### config.mk
export PLATFORM = asap7
export DESIGN_NAME = vga_timing_gen_flat
export DESIGN_NICKNAME = d
export VERILOG_FILES = /design/src/rtl/vga_timing_gen_if.sv /design/src/rtl/vga_timing_gen.sv /design/src/flat_wrapper.sv
export SDC_FILE = /design/constraint.sdc
export NUM_CORES = 1
export LEC_CHECK = 0
export ABC_AREA = 0
export BUFFER_PORTS_ARGS = -buffer_cell BUFx2_ASAP7_75t_R
export CAP_MARGIN = 40
export CORE_MARGIN = 2
export CORE_UTILIZATION = 30
export CORNER = TC
export DETAILED_ROUTE_END_ITERATION = 16
export GPL_ROUTABILITY_DRIVEN = 0
export GPL_TIMING_DRIVEN = 0
export PLACE_DENSITY = 0.59
export SETUP_SLACK_MARGIN = 5.0
export SYNTH_ARGS = -nofsm -noshare
export SYNTH_HDL_FRONTEND = slang
export SYNTH_SLANG_ARGS = --single-unit
### constraint.sdc
# times in ps, capacitances in fF
create_clock -name clk -period 655 [get_ports clk]
set_input_delay 131 -clock clk [delete_from_list [all_inputs] [get_ports clk]]
set_output_delay 131 -clock clk [all_outputs]
set_load 2 [all_outputs]
### src/rtl/vga_timing_gen_if.sv
// Video timing bundle: run enable toward the generator, pixel position, syncs and pulses back out.
interface vga_timing_gen_if #(
  parameter int unsigned HW = 10,
  parameter int unsigned VW = 10
) ();
  logic          en;
  logic [HW-1:0] HPIXEL;
  logic [VW-1:0] VPIXEL;
  logic          VGA_HSYNC;
  logic          VGA_VSYNC;
  logic          DE;
  logic          LINE_START;
  logic          FRAME_START;

  modport master (
    input  en,
    output HPIXEL, VPIXEL, VGA_HSYNC, VGA_VSYNC, DE, LINE_START, FRAME_START
  );

  modport slave (
    output en,
    input  HPIXEL, VPIXEL, VGA_HSYNC, VGA_VSYNC, DE, LINE_START, FRAME_START
  );
endinterface

### src/rtl/vga_timing_gen.sv
// VGA raster timing generator: pixel-rate divider, h/v counters and registered sync/DE decode.
module vga_timing_gen #(
  parameter int unsigned H_ACTIVE = 640,
  parameter int unsigned H_FP     = 16,
  parameter int unsigned H_SYNC   = 96,
  parameter int unsigned H_BP     = 48,
  parameter int unsigned V_ACTIVE = 480,
  parameter int unsigned V_FP     = 10,
  parameter int unsigned V_SYNC   = 2,
  parameter int unsigned V_BP     = 33,
  parameter bit          HS_POL   = 1'b0,
  parameter bit          VS_POL   = 1'b0,
  parameter int unsigned CE_DIV   = 2,
  parameter int unsigned HW       = 10,
  parameter int unsigned VW       = 10
) (
  input  logic clk,
  input  logic reset,
  vga_timing_gen_if.master vga
);

  localparam int unsigned H_TOTAL  = H_ACTIVE + H_FP + H_SYNC + H_BP;
  localparam int unsigned V_TOTAL  = V_ACTIVE + V_FP + V_SYNC + V_BP;
  localparam int unsigned HS_START = H_ACTIVE + H_FP;
  localparam int unsigned HS_END   = HS_START + H_SYNC;
  localparam int unsigned VS_START = V_ACTIVE + V_FP;
  localparam int unsigned VS_END   = VS_START + V_SYNC;
  localparam int unsigned DW       = (CE_DIV > 1) ? $clog2(CE_DIV) : 1;

  // Reject parameter sets the counters cannot represent.
  if (HW < $clog2(H_TOTAL)) begin : g_hw_chk
    $error("vga_timing_gen: HW too small for H_TOTAL");
  end
  if (VW < $clog2(V_TOTAL)) begin : g_vw_chk
    $error("vga_timing_gen: VW too small for V_TOTAL");
  end
  if (CE_DIV < 1 || CE_DIV > 16) begin : g_div_chk
    $error("vga_timing_gen: CE_DIV out of range 1..16");
  end

  logic [DW-1:0] div, div_nxt;
  logic [HW-1:0] hcnt, h_nxt;
  logic [VW-1:0] vcnt, v_nxt;
  logic          tick;
  logic          de_n, hs_n, vs_n;
  int unsigned   hn, vn;

  // Next position and its decode; outputs register these so they always match the counters.
  always_comb begin
    tick    = vga.en && (div == DW'(CE_DIV - 1));
    div_nxt = div;
    h_nxt   = hcnt;
    v_nxt   = vcnt;
    if (vga.en) div_nxt = tick ? '0 : div + DW'(1);
    if (tick) begin
      if (hcnt == HW'(H_TOTAL - 1)) begin
        h_nxt = '0;
        v_nxt = (vcnt == VW'(V_TOTAL - 1)) ? '0 : vcnt + VW'(1);
      end else begin
        h_nxt = hcnt + HW'(1);
      end
    end
    hn   = 32'(h_nxt);
    vn   = 32'(v_nxt);
    de_n = (hn < H_ACTIVE) && (vn < V_ACTIVE);
    hs_n = (hn >= HS_START) && (hn < HS_END);
    vs_n = (vn >= VS_START) && (vn < VS_END);
  end

  // Reset parks the counters on the last pixel so the first tick lands on (0,0).
  always_ff @(posedge clk or negedge reset) begin
    if (!reset) begin
      div             <= '0;
      hcnt            <= HW'(H_TOTAL - 1);
      vcnt            <= VW'(V_TOTAL - 1);
      vga.HPIXEL      <= '0;
      vga.VPIXEL      <= '0;
      vga.DE          <= 1'b0;
      vga.VGA_HSYNC   <= ~HS_POL;
      vga.VGA_VSYNC   <= ~VS_POL;
      vga.LINE_START  <= 1'b0;
      vga.FRAME_START <= 1'b0;
    end else begin
      div             <= div_nxt;
      hcnt            <= h_nxt;
      vcnt            <= v_nxt;
      vga.LINE_START  <= tick && (h_nxt == '0);
      vga.FRAME_START <= tick && (h_nxt == '0) && (v_nxt == '0);
      if (tick) begin
        vga.HPIXEL    <= de_n ? h_nxt : '0;
        vga.VPIXEL    <= de_n ? v_nxt : '0;
        vga.DE        <= de_n;
        vga.VGA_HSYNC <= hs_n ? HS_POL : ~HS_POL;
        vga.VGA_VSYNC <= vs_n ? VS_POL : ~VS_POL;
      end
    end
  end

endmodule

### src/flat_wrapper.sv
// flat-port wrapper written by rule: the top's interface ports become plain ports
module vga_timing_gen_flat 
#(
  parameter int unsigned H_ACTIVE = 640,
  parameter int unsigned H_FP     = 16,
  parameter int unsigned H_SYNC   = 96,
  parameter int unsigned H_BP     = 48,
  parameter int unsigned V_ACTIVE = 480,
  parameter int unsigned V_FP     = 10,
  parameter int unsigned V_SYNC   = 2,
  parameter int unsigned V_BP     = 33,
  parameter bit          HS_POL   = 1'b0,
  parameter bit          VS_POL   = 1'b0,
  parameter int unsigned CE_DIV   = 2,
  parameter int unsigned HW       = 10,
  parameter int unsigned VW       = 10
)
  (clk, reset, vga_en, vga_HPIXEL, vga_VPIXEL, vga_VGA_HSYNC, vga_VGA_VSYNC, vga_DE, vga_LINE_START, vga_FRAME_START);
  vga_timing_gen_if #(.HW(HW), .VW(VW)) vga_i ();
  input  logic clk;
  input  logic reset;
  input wire logic [$bits(vga_i.en)-1:0] vga_en;
  output wire logic [$bits(vga_i.HPIXEL)-1:0] vga_HPIXEL;
  output wire logic [$bits(vga_i.VPIXEL)-1:0] vga_VPIXEL;
  output wire logic [$bits(vga_i.VGA_HSYNC)-1:0] vga_VGA_HSYNC;
  output wire logic [$bits(vga_i.VGA_VSYNC)-1:0] vga_VGA_VSYNC;
  output wire logic [$bits(vga_i.DE)-1:0] vga_DE;
  output wire logic [$bits(vga_i.LINE_START)-1:0] vga_LINE_START;
  output wire logic [$bits(vga_i.FRAME_START)-1:0] vga_FRAME_START;
  assign vga_i.en = vga_en;
  assign vga_HPIXEL = vga_i.HPIXEL;
  assign vga_VPIXEL = vga_i.VPIXEL;
  assign vga_VGA_HSYNC = vga_i.VGA_HSYNC;
  assign vga_VGA_VSYNC = vga_i.VGA_VSYNC;
  assign vga_DE = vga_i.DE;
  assign vga_LINE_START = vga_i.LINE_START;
  assign vga_FRAME_START = vga_i.FRAME_START;
  vga_timing_gen #(.H_ACTIVE(H_ACTIVE), .H_FP(H_FP), .H_SYNC(H_SYNC), .H_BP(H_BP), .V_ACTIVE(V_ACTIVE), .V_FP(V_FP), .V_SYNC(V_SYNC), .V_BP(V_BP), .HS_POL(HS_POL), .VS_POL(VS_POL), .CE_DIV(CE_DIV), .HW(HW), .VW(VW)) u_core (.clk(clk), .reset(reset), .vga(vga_i));
endmodule
# After elaboration in Yosys (flattened, before gate mapping)
# Index checks and enable logic that the tools add are counted.
# W data, S select, Z words.
# classes
addsub	3
multipliers	0
div_mod_pow	0
magnitude_cmp	6
n_eq_ne	2
shifts	0
muxes	10
n_bitwise	0
n_reduce_logical	8
# ops
op	count
$mux W10	7
$add A10 B1 Y10 const B	2
$eq A10 B10 Y1 const B	2
$logic_not A10 Y1	2
$lt A10 B10 Y1 const B	2
$lt A10 B9 Y1 const B	2
$ge A10 B10 Y1 const B	1
$ge A10 B9 Y1 const B	1
$logic_and A1 B1 Y1	6
$mux W1	3
$add A1 B1 Y1 const B	1
# totals
ff_bits	46
latch_bits	0
ram_bits	0
mem_bits_ro	0
input_bits	3
out_inout_bits	25
wordCells	39
memories	0

# Longest topological paths before layout
# Gate-level depths: netlist (run 1).
# depth
depth_word	7
ltp_mapped	8
ltp_nobuf	7

# Worst setup path after synthesis (run 1)
# OpenSTA, ideal clock, no wires.
# synth_path
kind	input to register
startpoint	input port vga_en
endpoint	register u_core.vga.HPIXEL[8] (netlist name)
setup_time_ps	8.7
arrival_ps	361.8
required_ps	646.3
path_slack_ps	284.5
cell_stages	8
n_path_buf	2
cell_sequence	INVx1 OR4x1 BUFx6f OA211x2 OR4x1 AND2x4 BUFx6f AO32x1
# synth_between
elab_chain_len	5
word_cells_on_any_way	7
classes_between	2 x order compare; 3 x mux; 2 x reduce/logical
# synth_rtl
element	line	source
start: declaration	flat_wrapper.sv:22	input wire logic [$bits(vga_i.en)-1:0] vga_en;
$logic_and A1 B1 Y1 *	vga_timing_gen.sv:50	tick = vga.en && (div == DW'(CE_DIV - 1));
$mux W10	vga_timing_gen.sv:55	if (tick) begin
$lt A10 B10 Y1 or $lt A10 B9 Y1 (tied branches)	vga_timing_gen.sv:65	de_n = (hn < H_ACTIVE) && (vn < V_ACTIVE);
$logic_and A1 B1 Y1	vga_timing_gen.sv:65	
$mux W10	vga_timing_gen.sv:90	vga.HPIXEL <= de_n ? h_nxt : '0;
# Mark *: on every way between the ends. The rest lies on a longest branch, timed or not.
# A chain may end at the register's enable or synchronous reset.

# Worst setup path in the final report (run 1)
# layout_path
startpoint	register u_core.hcnt[1]
endpoint	register u_core.vga.HPIXEL[8] (netlist name)
# layout_between
elab_chain_len	6
word_cells_on_any_way	10
classes_between	1 x add/sub; 2 x order compare; 1 x eq/ne; 5 x mux; 1 x reduce/logical
# layout_rtl
element	line	source
start: declaration	vga_timing_gen.sv:42	logic [HW-1:0] hcnt, h_nxt;
start signal: assignment	vga_timing_gen.sv:74	hcnt <= HW'(H_TOTAL - 1);
start signal: assignment	vga_timing_gen.sv:85	hcnt <= h_nxt;
$add A10 B1 Y10 or $eq A10 B10 Y1 (tied branches)	vga_timing_gen.sv:60, vga_timing_gen.sv:56	
$mux W10	vga_timing_gen.sv:56	if (hcnt == HW'(H_TOTAL - 1)) begin
$mux W10	vga_timing_gen.sv:55	
$lt A10 B10 Y1 or $lt A10 B9 Y1 (tied branches)	vga_timing_gen.sv:65	
$logic_and A1 B1 Y1	vga_timing_gen.sv:65	
$mux W10 *	vga_timing_gen.sv:90	
# Marked as above.

==> results of run 1 <==
-- area by class of cell --
class	count	area, um^2	share of cell area, %
Tap cell	78	2.27	5.37
Clock buffer	7	0.758	1.79
Inverter	45	1.97	4.65
Multi-Input combinational cell	135	15.0	35.5
Clock inverter	1	0.0729	0.172
Tie cell	46	2.01	4.75
Buffer	15	1.25	2.96
Sequential cell	45	17.1	40.3
Timing Repair Buffer	26	1.90	4.48
-- layout by cell type (no fill, tap or decap), drive strengths merged --
cell type and count:
AO32 19, OR4 8, AO31 1, NAND3 1
AO221 1, OA211 3, OA33 1, BUF 48
OR5 4, INV 46, NOR2 7, AO21 4
AOI21 1, NAND2 7, OAI22 1, OA21 2
TIELO 1, DFFASRHQN 45, AND3 4, TIEHI 45
AND5 5, OR2 5, AOI211 1, AOI22 2
XNOR2 8, OAI21 2, OR3 12, AND4 6
XOR2 4, AND2 21, NOR3 3, OA31 2
-- logic make-up (layout without fill, tap and decap cells) --
logic type,Yosys count,in the layout,share of synthesized area [%]
buffers and inverters,60,94,9.10
and+or+nand+nor,83,83,22.8
xor gates and xnor gates,12,12,5.43
DFF,45,45,48.2
AOI/OAI and AO/OA,40,40,14.2
other,2,46,0.247
-- per-layer routing --
layer,vias up,routed length (um)
M7,-,0
M3,139,345
M4,22,58
M5,0,14
M2,1391,307
M1,939,-
M6,0,0
-- power by group --
part | total (uW) | switching (uW) | internal [uW]
clock network | 47.3 | 26.2 | 21.1
logic | 66.9 | 36.3 | 30.6
registers | 86.3 | 12.7 | 73.7
-- path summary, 6_finish.rpt --
kind	to	slack, ps
worst max register to register	u_core.vga.HPIXEL[8]	278
worst min-delay path	u_core.vga.VPIXEL[2]	57
min in group asynchronous	u_core.vga.LINE_START	111
worst min register to register	u_core.vga.VPIXEL[2]	57
max in group asynchronous	u_core.hcnt[8]	449
worst max-delay path	u_core.vga.HPIXEL[8]	278
-- state kept, by name, indices dropped and copies added (netlist names) --
name                    cells
u_core.vga.VGA_HSYNC        1
u_core.vcnt                10
u_core.vga.VGA_VSYNC        1
u_core.vga.VPIXEL           9
u_core.vga.FRAME_START      1
u_core.vga.LINE_START       1
u_core.vga.HPIXEL          10
u_core.div                  1
u_core.hcnt                10
u_core.vga.DE               1
-- worst max-delay path: stages, from the launching register on --
cell and delay, ps:
DFFASRHQNx1_ASAP7_75t_R 74, OR4x1_ASAP7_75t_R 60, OR4x1_ASAP7_75t_R 46, BUFx6f_ASAP7_75t_R 23, OA211x2_ASAP7_75t_R 31, OR4x1_ASAP7_75t_R 50, AND2x4_ASAP7_75t_R 31, BUFx6f_ASAP7_75t_R 22
AO32x1_ASAP7_75t_R 30
-- per-stage QoR --
stage,worst slack (ps),util (%)
2_1_floorplan,285,-
3_3_place_gp,233,36.5
3_5_place_dp,233,36.5
4_1_cts,278,37.2
5_1_grt,269,37.2
6_report,278,37.2
==> impl_table.tex, run 1 <==
\begin{tabular}{lr}
\hline
Metric & Value \\
\hline
\multicolumn{2}{l}{\textbf{Status}} \\
Outcome & finished clean \\
\multicolumn{2}{l}{\textbf{STA}} \\
Final-layout worst hold slack & 56.7 ps \\
Tightest slew margin relative to the limit & 31.5\% \\
Final Hold Vio Count & 0 \\
Finish-stage setup viols & 0 \\
Time the final worst path needs with I/O delays and setup & 377 ps \\
Portion of the clock cycle consumed by the worst path in the final layout & 57.5\% \\
Final TNS setup & 0 ps \\
Clock Skew & 4.07 ps \\
Fmax achieved & 2.65 GHz \\
Final max-slew violation count & 0 \\
Setup repair after global routing missed its margin & no \\
Transition time at the pin with the least slew margin & 219 ps \\
\multicolumn{2}{l}{\textbf{Global route}} \\
M2 GRT Util & 9.35\% \\
Peak-usage layer in the global routing report & M2 \\
M4 Track Usage GR & 1.40\% \\
First-pass GRT wire length & 1170 um \\
Pin count of the biggest net entering global routing & 46 \\
Number of global-route vias before repair & 2,309 \\
M3 usage in global routing & 7.61\% \\
Grt ovf & 0 \\
Global-route usage over all layers & 3.94\% \\
\multicolumn{2}{l}{\textbf{Routing}} \\
Mean number of vias per cell & 6.26 \\
Wire per inst & 1.83 um \\
Wire length reported by the detailed router & 727 um \\
Count of antenna-violating nets left after detailed routing & 0 \\
Post-route DRC violation count & 0 \\
Drt pass-1 iters & 4 \\
DR vias & 2,491 \\
Number of DRC markers in iteration 0 & 59 \\
\multicolumn{2}{l}{\textbf{Clocking}} \\
TritonCTS Buffers & 5 \\
Root Buffer Master & BUFx4\_ASAP7\_75t\_R \\
Buffers from clock root to sink, at most & 2 \\
Hold Buf Count CTS & 0 \\
\# H-tree levels & 2 \\
Post-cts gate resize count & 0 \\
Number of buffers inserted to repair setup after CTS & 0 \\
TritonCTS clock tree & built \\
Number of sinks driven by the clock tree & 45 \\
Latest clock arrival within the worst-skew pair & 58 ps \\
Clock transition at the registers of the reported paths & 27 ps \\
\multicolumn{2}{l}{\textbf{Finish}} \\
Final non-filler cell total & 398 \\
Filler cells & 541 \\
Fraction of final layout cells with drive strength greater than 1 & 30.0\% \\
Layout Nets & 322 \\
Final cell area excluding filler cells & 42.3 um\^{}2 \\
Syn-to-layout area delta & 19.6\% \\
Inserted Diodes & 0 \\
\multicolumn{2}{l}{\textbf{Synthesis}} \\
Count of state elements after synthesis & 45 \\
Area leader, netlist & DFFASRHQNx1\_ASAP7\_75t\_R \\
Number of synthesis warnings & 1 \\
Count of distinct cell types in the synthesized netlist & 35 \\
Portion of synthesized cell area occupied by the leading cell type & 48.2\% \\
Share of the yosys chip area belonging to registers & 48.2\% \\
Post-Syn Area & 35.4 um\^{}2 \\
Leading cell types by total area after synthesis & DFFASRHQNx1\_ASAP7\_75t\_R, AO32x1\_ASAP7\_75t\_R, INVx1\_ASAP7\_75t\_R \\
Async S/R FF share, synth & 100\% \\
Syn\_area\_per\_cell & 0.146 um\^{}2 \\
Synth Flop Type & DFFASRHQNx1\_ASAP7\_75t\_R \\
Gate count of the mapped netlist & 242 \\
Top post-synthesis cells by count & DFFASRHQNx1\_ASAP7\_75t\_R, INVx1\_ASAP7\_75t\_R, AND2x2\_ASAP7\_75t\_R, AO32x1\_ASAP7\_75t\_R \\
\multicolumn{2}{l}{\textbf{Worst hold path}} \\
Worst Hold Depth & 1 \\
Min-Delay Startpoint & u\_core.vga.VPIXEL[2] \\
Min-Delay Path Class & reg2reg \\
\multicolumn{2}{l}{\textbf{Run}} \\
Max-cap viol count & 0 \\
\multicolumn{2}{l}{\textbf{Place}} \\
Half-perimeter wire length after detailed placement & 538 um \\
Count of input and output buffers & 26 \\
Placed Cells incl. Taps & 390 \\
Placement-stage cell area & 41.5 um\^{}2 \\
\multicolumn{2}{l}{\textbf{Power}} \\
Overall power of the completed layout & 201 uW \\
Worst voltage drop across the vdd grid & 1.58 mV \\
Cell area power density & 4740 nW/um\^{}2 \\
Leakage power & 0.0291 uW \\
\multicolumn{2}{l}{\textbf{Critical path}} \\
Startpoint of the worst-slack reg-to-reg timing path & u\_core.hcnt[1] \\
Worst Setup End Kind & flop \\
Critical path data arrival time & 430 ps \\
CP Launch Type & flop \\
WP data required & 708 ps \\
Number of cell instances on the worst register-to-register path & 8 \\
Worst setup path class & reg2reg \\
Critical-path maximum fanout & 10 \\
Critical Path Source & u\_core.hcnt[1] \\
\multicolumn{2}{l}{\textbf{Floorplanning}} \\
Number of top-level design ports & 28 \\
Die extent in x & 14.9 um \\
Starting density of the core & 31.1\% \\
Count of standard-cell rows & 39 \\
Area of the core & 114 um\^{}2 \\
Die boundary height & 14.9 um \\
Area of the die & 221 um\^{}2 \\
\hline
\end{tabular}
(Power assumes the default switching activity.)
==> run 2: changes to the inputs <==
--- a/config.mk
+++ b/config.mk
@@ -5,7 +5,7 @@
 export SDC_FILE = /design/constraint.sdc
 export NUM_CORES = 1
 export LEC_CHECK = 0
-export ABC_AREA = 0
+export ABC_AREA = 1
 export BUFFER_PORTS_ARGS = -buffer_cell BUFx2_ASAP7_75t_R
 export CAP_MARGIN = 40
 export CORE_MARGIN = 2
==> constraint.sdc (replaced) <==
# times in ps, capacitances in fF
create_clock -name clk -period 370 [get_ports clk]
set_input_delay 74 -clock clk [delete_from_list [all_inputs] [get_ports clk]]
set_output_delay 74 -clock clk [all_outputs]
set_load 2 [all_outputs]
==> run 2 against run 1 <==
Effect of this change: via count is 1.3% higher; clock power is 78% higher; clock skew rose by 0.43 ps; highest routed layer unchanged.
==> impl_table.tex, run 2 <==
\begin{tabular}{lr}
\hline
Metric & Value \\
\hline
\multicolumn{2}{l}{\textbf{Critical path}} \\
Critical path data arrival time & 382 ps \\
Worst setup path class & reg2reg \\
Worst Setup End Kind & flop \\
Number of cell instances on the worst register-to-register path & 10 \\
Register-to-register setup slack & 27 ps \\
Worst R2R End & u\_core.vga.HPIXEL[8] \\
CP Launch Type & flop \\
WP data required & 409 ps \\
Critical-path maximum fanout & 8 \\
Startpoint of the worst-slack reg-to-reg timing path & u\_core.hcnt[4] \\
\multicolumn{2}{l}{\textbf{Floorplanning}} \\
Starting density of the core & 30.8\% \\
Die extent in x & 15.6 um \\
Die boundary height & 15.6 um \\
Count of standard-cell rows & 42 \\
Area of the die & 243 um\^{}2 \\
Number of top-level design ports & 28 \\
Area of the core & 130 um\^{}2 \\
\multicolumn{2}{l}{\textbf{Finish}} \\
Most common cell after layout, fill and taps aside & INVx1\_ASAP7\_75t\_R \\
Final non-filler cell total & 469 \\
Top library cells by usage in the layout, fill and taps aside & INVx1\_ASAP7\_75t\_R, DFFASRHQNx1\_ASAP7\_75t\_R, TIEHIx1\_ASAP7\_75t\_R, NAND2x1\_ASAP7\_75t\_R, BUFx2\_ASAP7\_75t\_R \\
Fraction of final layout cells with drive strength greater than 1 & 26.5\% \\
Final cell area excluding filler cells & 49.1 um\^{}2 \\
Filler cells & 672 \\
Syn-to-layout area delta & 22.3\% \\
Registers with the highest flip-flop counts & u\_core.hcnt: 10 flops, u\_core.vcnt: 10 flops, u\_core.vga.HPIXEL: 10 flops \\
Layout Nets & 387 \\
Inserted Diodes & 0 \\
\multicolumn{2}{l}{\textbf{Synthesis}} \\
Synthesized-area fraction occupied by adder cells & 0\% \\
Count of distinct cell types in the synthesized netlist & 28 \\
Area share of and/or/nand/nor cells after synthesis & 32.0\% \\
Async S/R FF share, synth & 100\% \\
Syn\_area\_per\_cell & 0.139 um\^{}2 \\
Post-synthesis xor/xnor area fraction & 4.79\% \\
Leading cell types by total area after synthesis & DFFASRHQNx1\_ASAP7\_75t\_R, NAND2x1\_ASAP7\_75t\_R, OAI21x1\_ASAP7\_75t\_R \\
Top post-synthesis cells by count & INVx1\_ASAP7\_75t\_R, DFFASRHQNx1\_ASAP7\_75t\_R, NAND2x1\_ASAP7\_75t\_R, NOR2x1\_ASAP7\_75t\_R, OAI21x1\_ASAP7\_75t\_R \\
Synth Flop Type & DFFASRHQNx1\_ASAP7\_75t\_R \\
Portion of synthesized cell area occupied by the leading cell type & 42.4\% \\
Count of state elements after synthesis & 45 \\
Most frequently used cell type in the post-synthesis netlist & INVx1\_ASAP7\_75t\_R \\
Post-Syn Area & 40.2 um\^{}2 \\
Share of the yosys chip area belonging to registers & 42.4\% \\
Area fraction in compound gates after synthesis & 11.6\% \\
Gate count of the mapped netlist & 290 \\
Number of synthesis warnings & 1 \\
Dominant combinational cell family by area after synthesis & simple AND/OR/NAND/NOR gates \\
Area leader, netlist & DFFASRHQNx1\_ASAP7\_75t\_R \\
\multicolumn{2}{l}{\textbf{Place}} \\
Half-perimeter wire length after detailed placement & 553 um \\
Placement-stage cell area & 46.5 um\^{}2 \\
Count of input and output buffers & 26 \\
Placed Cells incl. Taps & 444 \\
\multicolumn{2}{l}{\textbf{Global route}} \\
Grt ovf & 0 \\
First-pass GRT wire length & 1190 um \\
Number of global-route vias before repair & 2,511 \\
Global-route usage over all layers & 3.80\% \\
Pin count of the biggest net entering global routing & 46 \\
\multicolumn{2}{l}{\textbf{Routing}} \\
Post-route DRC violation count & 0 \\
DR vias & 2,523 \\
Drt pass-1 iters & 2 \\
Mean number of vias per cell & 5.38 \\
Wire per inst & 1.55 um \\
Count of antenna-violating nets left after detailed routing & 0 \\
Number of DRC markers in iteration 0 & 26 \\
Wire length reported by the detailed router & 726 um \\
\multicolumn{2}{l}{\textbf{STA}} \\
Final max-slew violation count & 0 \\
Transition time at the pin with the least slew margin & 222 ps \\
Portion of the clock cycle consumed by the worst path in the final layout & 92.7\% \\
Tightest slew margin relative to the limit & 30.6\% \\
Finish-stage setup viols & 0 \\
Time the final worst path needs with I/O delays and setup & 343 ps \\
Clock Skew & 4.50 ps \\
Final-layout worst hold slack & 41.8 ps \\
Setup repair after global routing missed its margin & no \\
Fmax achieved & 2.92 GHz \\
Final Hold Vio Count & 0 \\
\multicolumn{2}{l}{\textbf{Status}} \\
Outcome & finished clean \\
\multicolumn{2}{l}{\textbf{Clocking}} \\
\# H-tree levels & 2 \\
Root Buffer Master & BUFx4\_ASAP7\_75t\_R \\
TritonCTS clock tree & built \\
Number of sinks driven by the clock tree & 45 \\
Latest clock arrival within the worst-skew pair & 59 ps \\
Clock transition at the registers of the reported paths & 28 ps \\
TritonCTS Buffers & 5 \\
Buffers from clock root to sink, at most & 2 \\
Hold Buf Count CTS & 0 \\
\multicolumn{2}{l}{\textbf{Power}} \\
Cell area power density & 9670 nW/um\^{}2 \\
Worst voltage drop across the vdd grid & 2.97 mV \\
Leakage power & 0.0377 uW \\
\multicolumn{2}{l}{\textbf{Worst hold path}} \\
Worst Hold Depth & 2 \\
Min-Delay Startpoint & vga\_en \\
Worst hold endpoint & u\_core.div \\
Min-Delay Path Class & in2reg \\
\multicolumn{2}{l}{\textbf{Run}} \\
Max-cap viol count & 0 \\
\hline
\end{tabular}
==> run 2: changes by cell type in the layout (fill, tap and decap cells not counted), moves of 10 or more <==
cell / previous run / this run
AOI21x1_ASAP7_75t_R: 1 / 11
NOR2x1_ASAP7_75t_R: 7 / 25
NAND2x1_ASAP7_75t_R: 7 / 40
BUFx3_ASAP7_75t_R: 1 / 15
AND2x2_ASAP7_75t_R: 20 / 10
NOR2x2_ASAP7_75t_R: 0 / 10
INVx1_ASAP7_75t_R: 45 / 63
OAI21x1_ASAP7_75t_R: 2 / 25
AO32x1_ASAP7_75t_R: 19 / 0
==> run 2: logic make-up after synthesis <==
logic type	count (synthesis)
xor+xnor	12
buf+inv	72
flops	45
simple gates	119
compound gates	40
other cells	2
==> run 2: cell type report <==
cell class	count	area (um^2)	area share (%)
clock buffers	7	0.758	1.54
repair buffers	43	3.50	7.12
plain buffers	5	0.554	1.13
inverters	67	3.03	6.17
clock inverters	1	0.0729	0.148
flip-flops and latches	45	17.1	34.7
well taps	84	2.45	4.98
multi-input cells	171	19.7	40.1
tie cells	46	2.01	4.09
==> run 2: layer usage <==
metal	vias up	wire length [um]	global-route usage, %	share of wire, %
M2	1415	274	7.62	38
M1	1007	-	-	-
M6	0	0	0	0
M5	0	25	1.48	3.4
M4	24	39	0.919	5.4
M3	77	387	8.30	53
M7	-	0	0	0
==> run 2: timing repair <==
| item | in CTS | in global routing |
|---|---|---|
| endpoints found under the hold margin | 0 | 0 |
| resized for setup | 1 | 2 |
| pin swaps | 1 | 3 |
| endpoints found under the setup margin | 18 | 10 |
| setup buffers | 13 | 4 |
==> run 2: how the worst max path moves through the flow <==
| stage | startpoint | endpoint | cells after the start |
|---|---|---|---|
| finish | u_core.hcnt[4] | u_core.vga.HPIXEL[8] | 10 |
| detailed placement | vga_en | u_core.vga.VPIXEL[6] | 13 |
| global route | u_core.hcnt[4] | u_core.vga.FRAME_START | 12 |
| floorplan | u_core.div | u_core.vga.HPIXEL[9] | 11 |
| CTS | u_core.hcnt[4] | u_core.vga.VPIXEL[6] | 10 |
| global placement | vga_en | u_core.vga.HPIXEL[9] | 13 |
==> run 2: per-stage QoR <==
| stage | worst slack (ps) | setup TNS [ps] | utilization (%) | power [uW] |
|---|---|---|---|---|
| after floorplan | 9.83 | 0 | - | 343 |
| after global placement | -41.8 | -531 | 35.6 | 367 |
| after detailed placement | -46.4 | -581 | 35.6 | 368 |
| after CTS | 5.30 | 0 | 37.3 | 471 |
| after global routing | 13.8 | 0 | 37.7 | 497 |
| final | 27.1 | 0 | 37.7 | 475 |
==> run 2: power by group <==
group          leakage (uW)  internal, uW  switching [uW]  total [uW]
sequential          0.00736           136            24.5         161
combinational        0.0293          88.7             141         230
clock              0.000981          37.3            47.1        84.4
total                0.0377           262             213         475
==> run 2: critical path, cell delays in order, from the launching register on <==
cell,delay [ps]
DFFASRHQNx1_ASAP7_75t_R,77
NOR2x1_ASAP7_75t_R,30
NAND3x2_ASAP7_75t_R,31
NOR2x2_ASAP7_75t_R,22
NAND2x1_ASAP7_75t_R,23
OR2x2_ASAP7_75t_R,24
XOR2x2_ASAP7_75t_R,34
NAND2x2_ASAP7_75t_R,23
NAND3x2_ASAP7_75t_R,17
BUFx6f_ASAP7_75t_R,26
OAI21x1_ASAP7_75t_R,14
